<file path="src/rtl/fault_sweep_pkg.sv">
// Shared types and helpers for the stuck-at fault sweep checker.
package fault_sweep_pkg;

  typedef enum logic [1:0] {IDLE, RUN, DONE} state_e;

  function automatic int clog2(input int v);
    int r;
    r = 0;
    while ((1 << r) < v) r++;
    return r;
  endfunction

endpackage

</file>
<file path="src/rtl/fault_sweep_checker_counter.sv">
// Vector/settle counters for the sweep; sample marks the last settle cycle of a vector.
module sweep_counter
  import fault_sweep_pkg::*;
#(
  parameter int N_IN   = 3,
  parameter int SETTLE = 1
) (
  input  logic            clk,
  input  logic            rst_n,
  input  logic            clr,
  input  logic            en,
  output logic [N_IN-1:0] vec,
  output logic            sample,
  output logic            last
);

  localparam int SW = (clog2(SETTLE) < 1) ? 1 : clog2(SETTLE);
  localparam logic [SW-1:0] SET_MAX  = SW'(SETTLE - 1);
  localparam logic [SW-1:0] SET_ONE  = SW'(1);
  localparam logic [N_IN:0] VEC_MAX  = {1'b0, {N_IN{1'b1}}};
  localparam logic [N_IN:0] VEC_ONE  = (N_IN + 1)'(1);

  logic [SW-1:0] settle_q, settle_d;
  logic [N_IN:0] vec_q, vec_d;

  assign sample = (settle_q == SET_MAX);
  assign last   = sample && (vec_q == VEC_MAX);
  assign vec    = vec_q[N_IN-1:0];

  always_comb begin
    settle_d = settle_q;
    vec_d    = vec_q;
    if (clr) begin
      settle_d = '0;
      vec_d    = '0;
    end else if (en) begin
      if (sample) begin
        settle_d = '0;
        vec_d    = vec_q + VEC_ONE;
      end else begin
        settle_d = settle_q + SET_ONE;
      end
    end
  end

  always_ff @(posedge clk or negedge rst_n) begin
    if (!rst_n) begin
      settle_q <= '0;
      vec_q    <= '0;
    end else begin
      settle_q <= settle_d;
      vec_q    <= vec_d;
    end
  end

endmodule

</file>
<file path="config.mk">
export PLATFORM = ihp-sg13g2
export DESIGN_NAME = sweep_counter
export DESIGN_NICKNAME = d
export VERILOG_FILES = /design/src/rtl/fault_sweep_pkg.sv /design/src/rtl/fault_sweep_checker_counter.sv
export SDC_FILE = /design/constraint.sdc
export NUM_CORES = 1
export LEC_CHECK = 0
export ABC_AREA = 1
export BUFFER_PORTS_ARGS = -buffer_cell sg13g2_buf_4
export CELL_PAD_IN_SITES_DETAIL_PLACEMENT = 1
export CELL_PAD_IN_SITES_GLOBAL_PLACEMENT = 1
export CORE_AREA = 17 17 80 83
export DETAILED_ROUTE_END_ITERATION = 12
export DIE_AREA = 0 0 97 100
export HOLD_SLACK_MARGIN = 0.06
export PLACE_DENSITY = 0.3
export SYNTH_ARGS = -nofsm -noshare
export SYNTH_HDL_FRONTEND = slang
export SYNTH_SLANG_ARGS = --single-unit
export TNS_END_PERCENT = 30
</file>
<file path="constraint.sdc">
create_clock -name clk -period 1.1 [get_ports clk]
set_clock_uncertainty 0.1 [all_clocks]
set_input_delay 0 -clock clk [delete_from_list [all_inputs] [get_ports clk]]
set_output_delay 0 -clock clk [all_outputs]
set_load 0.01 [all_outputs]
</file>
==> results of run 1 <==
==> critical path, delay by kind of cell (launching register included) <==
| kind | cells | cell delay, ns |
|---|---|---|
| buffers and inverters | 2 | 0.43 |
| DFF | 1 | 0.21 |
| and+or+nand+nor | 3 | 0.16 |
==> final cells by class <==
| class | count | area [sq um] |
|---|---|---|
| Clock buffer | 3 | 27.22 |
| Fill cell | 294 | 3195 |
| Inverter | 2 | 10.89 |
| Multi-Input combinational cell | 15 | 145.2 |
| Sequential cell | 4 | 197.8 |
| Tie cell | 1 | 7.258 |
| Timing Repair Buffer | 13 | 190.5 |
==> per-stage QoR <==
stage	power [mW]	hold slack (ns)	util (%)
2_1_floorplan	0.2205	-0.04128	-
3_3_place_gp	0.2351	0.04725	12.21
3_5_place_dp	0.2357	0.04519	12.21
4_1_cts	0.3408	0.06843	15.10
5_1_grt	0.3545	0.1748	15.34
6_report	0.3404	0.1510	15.34
==> cell families after synthesis <==
kind of cell / synth area share, %
and+or+nand+nor: 35.05
buffers and inverters: 10.28
DFF: 50.47
AOI/OAI and AO/OA: 2.336
other: 1.869
==> worst paths after layout <==
check	start	end	cells past startpoint
max	vec_q[0]	vec_q[1]	5
min	en	vec_q[2]	6
max reg2reg	vec_q[0]	vec_q[1]	5
min reg2reg	vec_q[3]	vec_q[3]	3
max in group asynchronous	rst_n	vec_q[2]	2
min in group asynchronous	rst_n	vec_q[0]	2
==> metal layers <==
metal / track usage [%] / vias up / wire length, microns
Metal5: 0 / - / 0
Metal4: 0 / 0 / 0
Metal3: 3.570 / 0 / 544
Metal2: 3.356 / 90 / 378
Metal1: - / 104 / -
==> placed cells by master, fill, tap and decap left out <==
| cell type | instances |
|---|---|
| sg13g2_nor2_1 | 3 |
| sg13g2_o21ai_1 | 1 |
| sg13g2_buf_2 | 3 |
| sg13g2_nand3_1 | 2 |
| sg13g2_tiehi | 1 |
| sg13g2_buf_1 | 1 |
| sg13g2_nand2_2 | 2 |
| sg13g2_nand2_1 | 1 |
| sg13g2_buf_4 | 7 |
| sg13g2_inv_1 | 2 |
| sg13g2_nor2b_1 | 1 |
| sg13g2_nand2b_2 | 1 |
| sg13g2_dlygate4sd3_1 | 5 |
| sg13g2_nor3_1 | 2 |
| sg13g2_dfrbpq_2 | 1 |
| sg13g2_dfrbpq_1 | 3 |
| sg13g2_nor2b_2 | 2 |
==> power breakdown <==
part	total (mW)	internal, mW	switching, mW
sequential	0.209	0.204	0.00424
clock	0.0931	0.0532	0.0397
combinational	0.0386	0.0255	0.0132
==> timing repair <==
| action | CTS | global route |
|---|---|---|
| resized for setup | 0 | 1 |
| hold endpoints to repair | 8 | 0 |
| hold buffers | 5 | 0 |
| setup buffers | 0 | 1 |
| setup endpoints to repair | 0 | 1 |
==> Yosys cell counts (all sizes together) <==
cell / instances
dfrbpq: 4
buf: 4
nand3: 2
o21ai: 1
inv: 2
nor2: 3
tiehi: 1
nand2: 3
nor3: 2
nor2b: 3
nand2b: 1
==> impl_metrics.yaml, run 1 <==
run_status:
  run_status: "complete, no violations"
logic_synthesis:
  synth_area_sq_um: 388.3
  synthDominantCellAreaShare_pct: 50.47
  synth_area_leaders: "sg13g2_dfrbpq_1, sg13g2_buf_1, sg13g2_nor2b_2, sg13g2_nand2_2, sg13g2_nor2_1"
  synth.yosys.seq_area_share_pct: 50.47
  avgSynthCellArea_sq_um: 14.93
  yosys.area.top_type: "sg13g2_dfrbpq_1"
  postSynthCellCount: 26
  synth.net_count: 30
  synth_seq_cells: 4
  yosys.cell_types.count: 13
  synth-warning-count: 1
global_routing:
  track_usage_pct: 1.749
  grt_antenna_before_repair: 0
  number_of_global_route_vias_before_repair: 248
  grt_max_degree: 6
  globalRoute.totalOverflow: 0
  grt_pass1_wl_mm: 1.634
finish:
  biggest_regs: "vec_q x4"
  syn_to_final_growth_pct: 49.07
  top_register: "vec_q"
  finalNonFillerCells: 38
  post-route-cell-area_sq_um: 578.8
  drive_above_1_share_pct: 42.11
  design.final.nets: 44
  max_ffs_per_register: 4
  n_antenna_cell: 0
clock_tree:
  numClockSinks: 4
  clockRootBuffer: "sg13g2_buf_2"
  worstSkewPairLatency_ns: 0.14
  clock_tree_from_tritoncts: "done"
  cts_buffer_depth: 2
  cts_max_level: 1
  number_of_buffers_created_by_cts: 3
  clk_transition_reported_paths_ns: 0.03
timing:
  fanout_violations: 0
  setup_violations: 0
  transition_at_the_pin_with_the_smallest_max_transition_slack_ns: 0.1323
  maximum_operating_frequency_mhz: 987.5
  finalCriticalPeriod_ns: 1.013
  final-max-slew-violation-count: 0
  final-hold-violation-count: 0
  postLayoutSetupSlackWorst_ns: 0.08739
  timing.slew.headroom_pct: 94.72
  rsz0062_at_grt: "no"
  totalNegativeSetupSlack_ns: 0
  final_min_period_over_clock_period_pct: 92.06
critical_path:
  slowest_stage: "sg13g2_dlygate4sd3_1"
  critPathRequiredTime_ns: 1.02
  critPathCaptureType: "flop"
  ff2ff_setup_slack_ns: 0.09
  path_class: "flop to flop"
  crit_path_max_fanout: 4
  startpoint_type: "flop"
  critical_path_arrival_ns: 0.94
  crit_path_largest_cell_delay_ns: 0.38
  timing.critical_path.cells: "nand2_2, inv_1, nor2_1, nor3_1, dlygate4sd3_1"
die:
  well_tap_count: 0
  core_sq_um: 3774
  floorplan.initialDensity_pct: 10.29
  design.die.area_sq_um: 9700
  num_rows: 16
  die_x_microns: 97
  io-pin-count: 9
  chipHeight_microns: 100
route:
  drt_pass1_iterations: 2
  dr.first_iter.drc_count: 18
  antenna_left: 0
  drc_errors: 0
  vias_post_dr: 194
  via_per_inst: 5.105
  drt_wl_total_microns: 922
  route.detailed.wl_per_inst_microns: 24.26
power:
  vdd_ir_drop_max_mv: 1.134
  p_per_area_nw_per_um2: 588.1
  p_leak_nw: 198.8
placed_design:
  post_dp_cell_area_sq_um: 460.9
  dp_cells: 29
  place_ws_ns: 0.2891
  io_buffers: 7
  gp_routability_congestion: 0.4919
job:
  max_cap_violations: 0
min_path:
  hp-class: "input pin to flop"
(Power assumes the default switching activity.)
==> run 2: changes to the inputs <==
--- a/config.mk
+++ b/config.mk
@@ -6,7 +6,7 @@
 export NUM_CORES = 1
 export LEC_CHECK = 0
 export ABC_AREA = 1
-export BUFFER_PORTS_ARGS = -buffer_cell sg13g2_buf_4
+export BUFFER_PORTS_ARGS = -buffer_cell sg13g2_buf_2
 export CELL_PAD_IN_SITES_DETAIL_PLACEMENT = 1
 export CELL_PAD_IN_SITES_GLOBAL_PLACEMENT = 1
 export CORE_AREA = 17 17 80 83
==> impl_metrics.yaml, run 2 (synthesized netlist as in run 1, its figures left out) <==
finish:
  n_antenna_cell: 0
  finish.utilization_pct: 13.70
  top_register: "vec_q"
  mostFrequentLayoutCell: "sg13g2_buf_2"
  biggest_regs: "vec_q x4"
  design.final.nets: 42
  finalNonFillerCells: 36
  syn_to_final_growth_pct: 33.18
  drive_above_1_share_pct: 44.44
  layout.cells.most_common_list: "sg13g2_buf_2, sg13g2_dlygate4sd3_1, sg13g2_nor2_1, sg13g2_dfrbpq_1"
  max_ffs_per_register: 4
min_path:
  min_path_cells: 5
  hold_path.startpoint: "en"
  hp-class: "input pin to flop"
  min_to: "vec_q[1]"
timing:
  totalNegativeSetupSlack_ns: 0
  transition_at_the_pin_with_the_smallest_max_transition_slack_ns: 0.1212
  timing.slew.headroom_pct: 95.17
  final-max-slew-violation-count: 0
  setup_violations: 0
  maximum_operating_frequency_mhz: 1038
  rsz0062_at_grt: "no"
  finalCriticalPeriod_ns: 0.9633
  final_min_period_over_clock_period_pct: 87.58
  final-hold-violation-count: 0
  fanout_violations: 0
clock_tree:
  cts_max_level: 1
  number_of_buffers_created_by_cts: 3
  cts_setup_buffers: 0
  numClockSinks: 4
  cts_buffer_depth: 2
  worstSkewPairLatency_ns: 0.13
  clock_tree_from_tritoncts: "done"
  clk_transition_reported_paths_ns: 0.03
  clockRootBuffer: "sg13g2_buf_2"
route:
  route.detailed.wl_per_inst_microns: 23.53
  drt_pass1_iterations: 2
  drt_wl_total_microns: 847
  vias_post_dr: 184
  dr.first_iter.drc_count: 6
  antenna_left: 0
  drc_errors: 0
  via_per_inst: 5.111
critical_path:
  regToRegStartpoint: "vec_q[0]"
  ff2ff_setup_slack_ns: 0.14
  timing.rr.end: "vec_q[0]"
  critical_path_arrival_ns: 0.87
  startpoint_type: "flop"
  r2r.worst_path.cells: 4
  critPathCaptureType: "flop"
  critPathRequiredTime_ns: 1.00
  crit_path_max_fanout: 4
  path_class: "flop to flop"
die:
  num_rows: 16
  io-pin-count: 9
  chipHeight_microns: 100
  design.die.area_sq_um: 9700
  floorplan.initialDensity_pct: 10.29
  core_sq_um: 3774
  well_tap_count: 0
  die_x_microns: 97
power:
  p_leak_nw: 201.0
  vdd_ir_drop_max_mv: 0.9268
  total_power_mw: 0.3260
  p_per_area_nw_per_um2: 630.5
global_routing:
  number_of_global_route_vias_before_repair: 214
  track_usage_pct: 1.560
  globalRoute.totalOverflow: 0
  grt_pass1_wl_mm: 1.418
  grt_max_degree: 6
  grt_antenna_before_repair: 0
job:
  max_cap_violations: 0
placed_design:
  io_buffers: 7
  gp_routability_congestion: 0.4889
  dp_cells: 29
run_status:
  run_status: "complete, no violations"
## run 2: changes by cell type in the layout (fill, tap and decap cells not counted), sizes merged
cell / previous run / this run
buf: 11 / 10
dlygate4sd3: 5 / 4
## run 2: power breakdown
group          total [mW]  internal, mW  switching, mW
registers           0.209         0.205        0.00405
clock network      0.0869        0.0531         0.0337
logic              0.0305        0.0184         0.0121
## run 2: metal layers
layer / GRT usage, % / part of all wire (%) / vias up / routed length (microns)
Metal1: - / - / 99 / -
Metal3: 3.152 / 59 / 0 / 500
Metal5: 0 / 0 / - / 0
Metal4: 0 / 0 / 0 / 0
Metal2: 3.037 / 41 / 85 / 346
## run 2: through the flow
| stage | setup WS [ns] | hold slack (ns) | cell area [sq um] |
|---|---|---|---|
| floorplan | 0.3802 | -0.04128 | 388.3 |
| global placement | 0.3324 | 0.04108 | 422.8 |
| detailed placement | 0.2891 | 0.05357 | 422.8 |
| CTS | 0.04407 | 0.09017 | 531.6 |
| global route | 0.06137 | 0.07380 | 517.1 |
| finish | 0.1367 | 0.04226 | 517.1 |
## run 2: timing repair
item	CTS	global route
hold endpoints to repair	8	0
endpoints found under the setup margin	0	1
resized for setup	0	1
hold buffers	5	0
## run 2: critical path: stages, from the launching register on
cell and delay (ns):
sg13g2_dfrbpq_2 0.20, sg13g2_nand2_2 0.04, sg13g2_inv_1 0.04, sg13g2_dlygate4sd3_1 0.37
sg13g2_nor3_1 0.08
## run 2: worst max-delay path by stage
stage,start,slack [ns],endpoint,cells past startpoint
6_report,vec_q[0],0.14,vec_q[0],4
5_1_grt,vec_q[0],0.06,vec_q[0],4
4_1_cts,vec_q[0],0.04,vec_q[1],4
3_5_place_dp,vec_q[0],0.29,vec_q[3],5
3_3_place_gp,vec_q[0],0.33,vec_q[3],5
2_1_floorplan,vec_q[0],0.38,vec_q[3],5
## run 2: final cells by class
class                   instances  area (sq um)
flip-flops and latches          4         197.8
clock buffers                   3         27.22
fillers                       303          3257
tie cells                       1         7.258
repair buffers                 11         128.8
inverters                       2         10.89
multi-input cells              15         145.2
==> run 3: changes to the inputs <==
--- a/config.mk
+++ b/config.mk
@@ -13,6 +13,7 @@
 export DETAILED_ROUTE_END_ITERATION = 12
 export DIE_AREA = 0 0 97 100
 export HOLD_SLACK_MARGIN = 0.06
+export MAX_ROUTING_LAYER = Metal4
 export PLACE_DENSITY = 0.3
 export SYNTH_ARGS = -nofsm -noshare
 export SYNTH_HDL_FRONTEND = slang
==> impl_metrics.yaml, run 3 (synthesized netlist as in run 1, its figures left out) <==
power:
  p_leak_nw: 201.0
  p_per_area_nw_per_um2: 631.9
  vdd_ir_drop_max_mv: 0.9329
finish:
  layout.cells.most_common_list: "sg13g2_buf_2, sg13g2_dlygate4sd3_1, sg13g2_nor2_1, sg13g2_dfrbpq_1"
  drive_above_1_share_pct: 44.44
  biggest_regs: "vec_q x4"
  mostFrequentLayoutCell: "sg13g2_buf_2"
  design.final.nets: 42
  top_register: "vec_q"
  n_antenna_cell: 0
  post-route-cell-area_sq_um: 517.1
  max_ffs_per_register: 4
  syn_to_final_growth_pct: 33.18
placed_design:
  gp_routability_congestion: 0.6048
  io_buffers: 7
  post_dp_cell_area_sq_um: 422.8
clock_tree:
  worstSkewPairLatency_ns: 0.13
  cts_max_level: 1
  number_of_buffers_created_by_cts: 3
  cts_buffer_depth: 2
  clockRootBuffer: "sg13g2_buf_2"
  cts_setup_buffers: 0
  clock_tree_from_tritoncts: "done"
  numClockSinks: 4
  clk_transition_reported_paths_ns: 0.03
job:
  max_cap_violations: 0
timing:
  final-max-slew-violation-count: 0
  transition_at_the_pin_with_the_smallest_max_transition_slack_ns: 0.1259
  setup_violations: 0
  fanout_violations: 0
  final-hold-violation-count: 0
  final_min_period_over_clock_period_pct: 87.75
  maximum_operating_frequency_mhz: 1036
  finalCriticalPeriod_ns: 0.9653
  totalNegativeSetupSlack_ns: 0
  timing.hold.ws_ns: 0.04276
  rsz0062_at_grt: "no"
  timing.slew.headroom_pct: 94.98
global_routing:
  grt_antenna_before_repair: 0
  track_usage_pct: 2.239
  grt_max_degree: 6
  number_of_global_route_vias_before_repair: 217
  globalRoute.totalOverflow: 0
  grt_pass1_wl_mm: 1.432
die:
  num_rows: 16
  io-pin-count: 9
  core_sq_um: 3774
  design.die.area_sq_um: 9700
  floorplan.initialDensity_pct: 10.29
  chipHeight_microns: 100
  well_tap_count: 0
  die_x_microns: 97
route:
  route.detailed.wl_per_inst_microns: 24.31
  metal2_length_microns: 372
  detailroute.wirelength.metal4_microns: 0
  vias_post_dr: 184
  wl_metal3_microns: 502
  dr.max_layer_used: "Metal3"
  antenna_left: 0
  drt_pass1_iterations: 2
  drc_errors: 0
  via_per_inst: 5.111
  drt_wl_total_microns: 875
  dr.first_iter.drc_count: 11
run_status:
  run_status: "complete, no violations"
critical_path:
  startpoint_type: "flop"
  crit_path_max_fanout: 4
  critPathCaptureType: "flop"
  critPathRequiredTime_ns: 1.00
  path_class: "flop to flop"
  critical_path_arrival_ns: 0.87
min_path:
  hp-class: "input pin to flop"
==> run 3: path summary, 6_finish.rpt <==
path / from / to / slack, ns / cells past startpoint
worst max-delay path: vec_q[0] / vec_q[0] / 0.13 / 4
worst min-delay path: en / vec_q[1] / 0.04 / 5
worst max register to register: vec_q[0] / vec_q[0] / 0.13 / 4
worst min register to register: vec_q[1] / vec_q[1] / 0.24 / 2
max in group asynchronous: rst_n / vec_q[1] / 0.55 / 2
min in group asynchronous: rst_n / vec_q[3] / 0.33 / 2
==> run 3: layout make-up <==
class | count | area [sq um]
repair buffers | 11 | 128.8
fillers | 303 | 3257
clock buffers | 3 | 27.22
multi-input cells | 15 | 145.2
flip-flops and latches | 4 | 197.8
inverters | 2 | 10.89
tie cells | 1 | 7.258
==> run 3: timing repair <==
item                                    4_1_cts  5_1_grt
hold buffers                                  5        0
endpoints found under the hold margin         8        0
resized for setup                             0        1
endpoints found under the setup margin        0        1
==> run 3: through the flow <==
step | instances | power (mW) | setup slack (ns) | util [%]
6_report | 36 | 0.3268 | 0.1347 | 13.70
5_1_grt | 36 | 0.3488 | 0.06134 | 13.70
4_1_cts | 37 | 0.3313 | 0.04407 | 14.09
3_5_place_dp | 29 | 0.2309 | 0.2891 | 11.20
3_3_place_gp | 29 | 0.2293 | 0.3324 | 11.20
2_1_floorplan | 26 | 0.2205 | 0.3802 | -
==> run 3: power by group <==
group	switching, mW	internal [mW]
sequential	0.00413	0.205
combinational	0.0124	0.0184
clock	0.0340	0.0531
total	0.0505	0.276
==> run 3: routing by layer <==
layer   track usage (%)  up-vias
Metal1                -       99
Metal2            3.197       85
Metal3            3.152        0
Metal4                0        0
Metal5                -        -
==> run 3: critical path, stage by stage, from the launching register on <==
cell and delay (ns):
sg13g2_dfrbpq_2 0.20, sg13g2_nand2_2 0.04, sg13g2_inv_1 0.04, sg13g2_dlygate4sd3_1 0.37, sg13g2_nor3_1 0.08
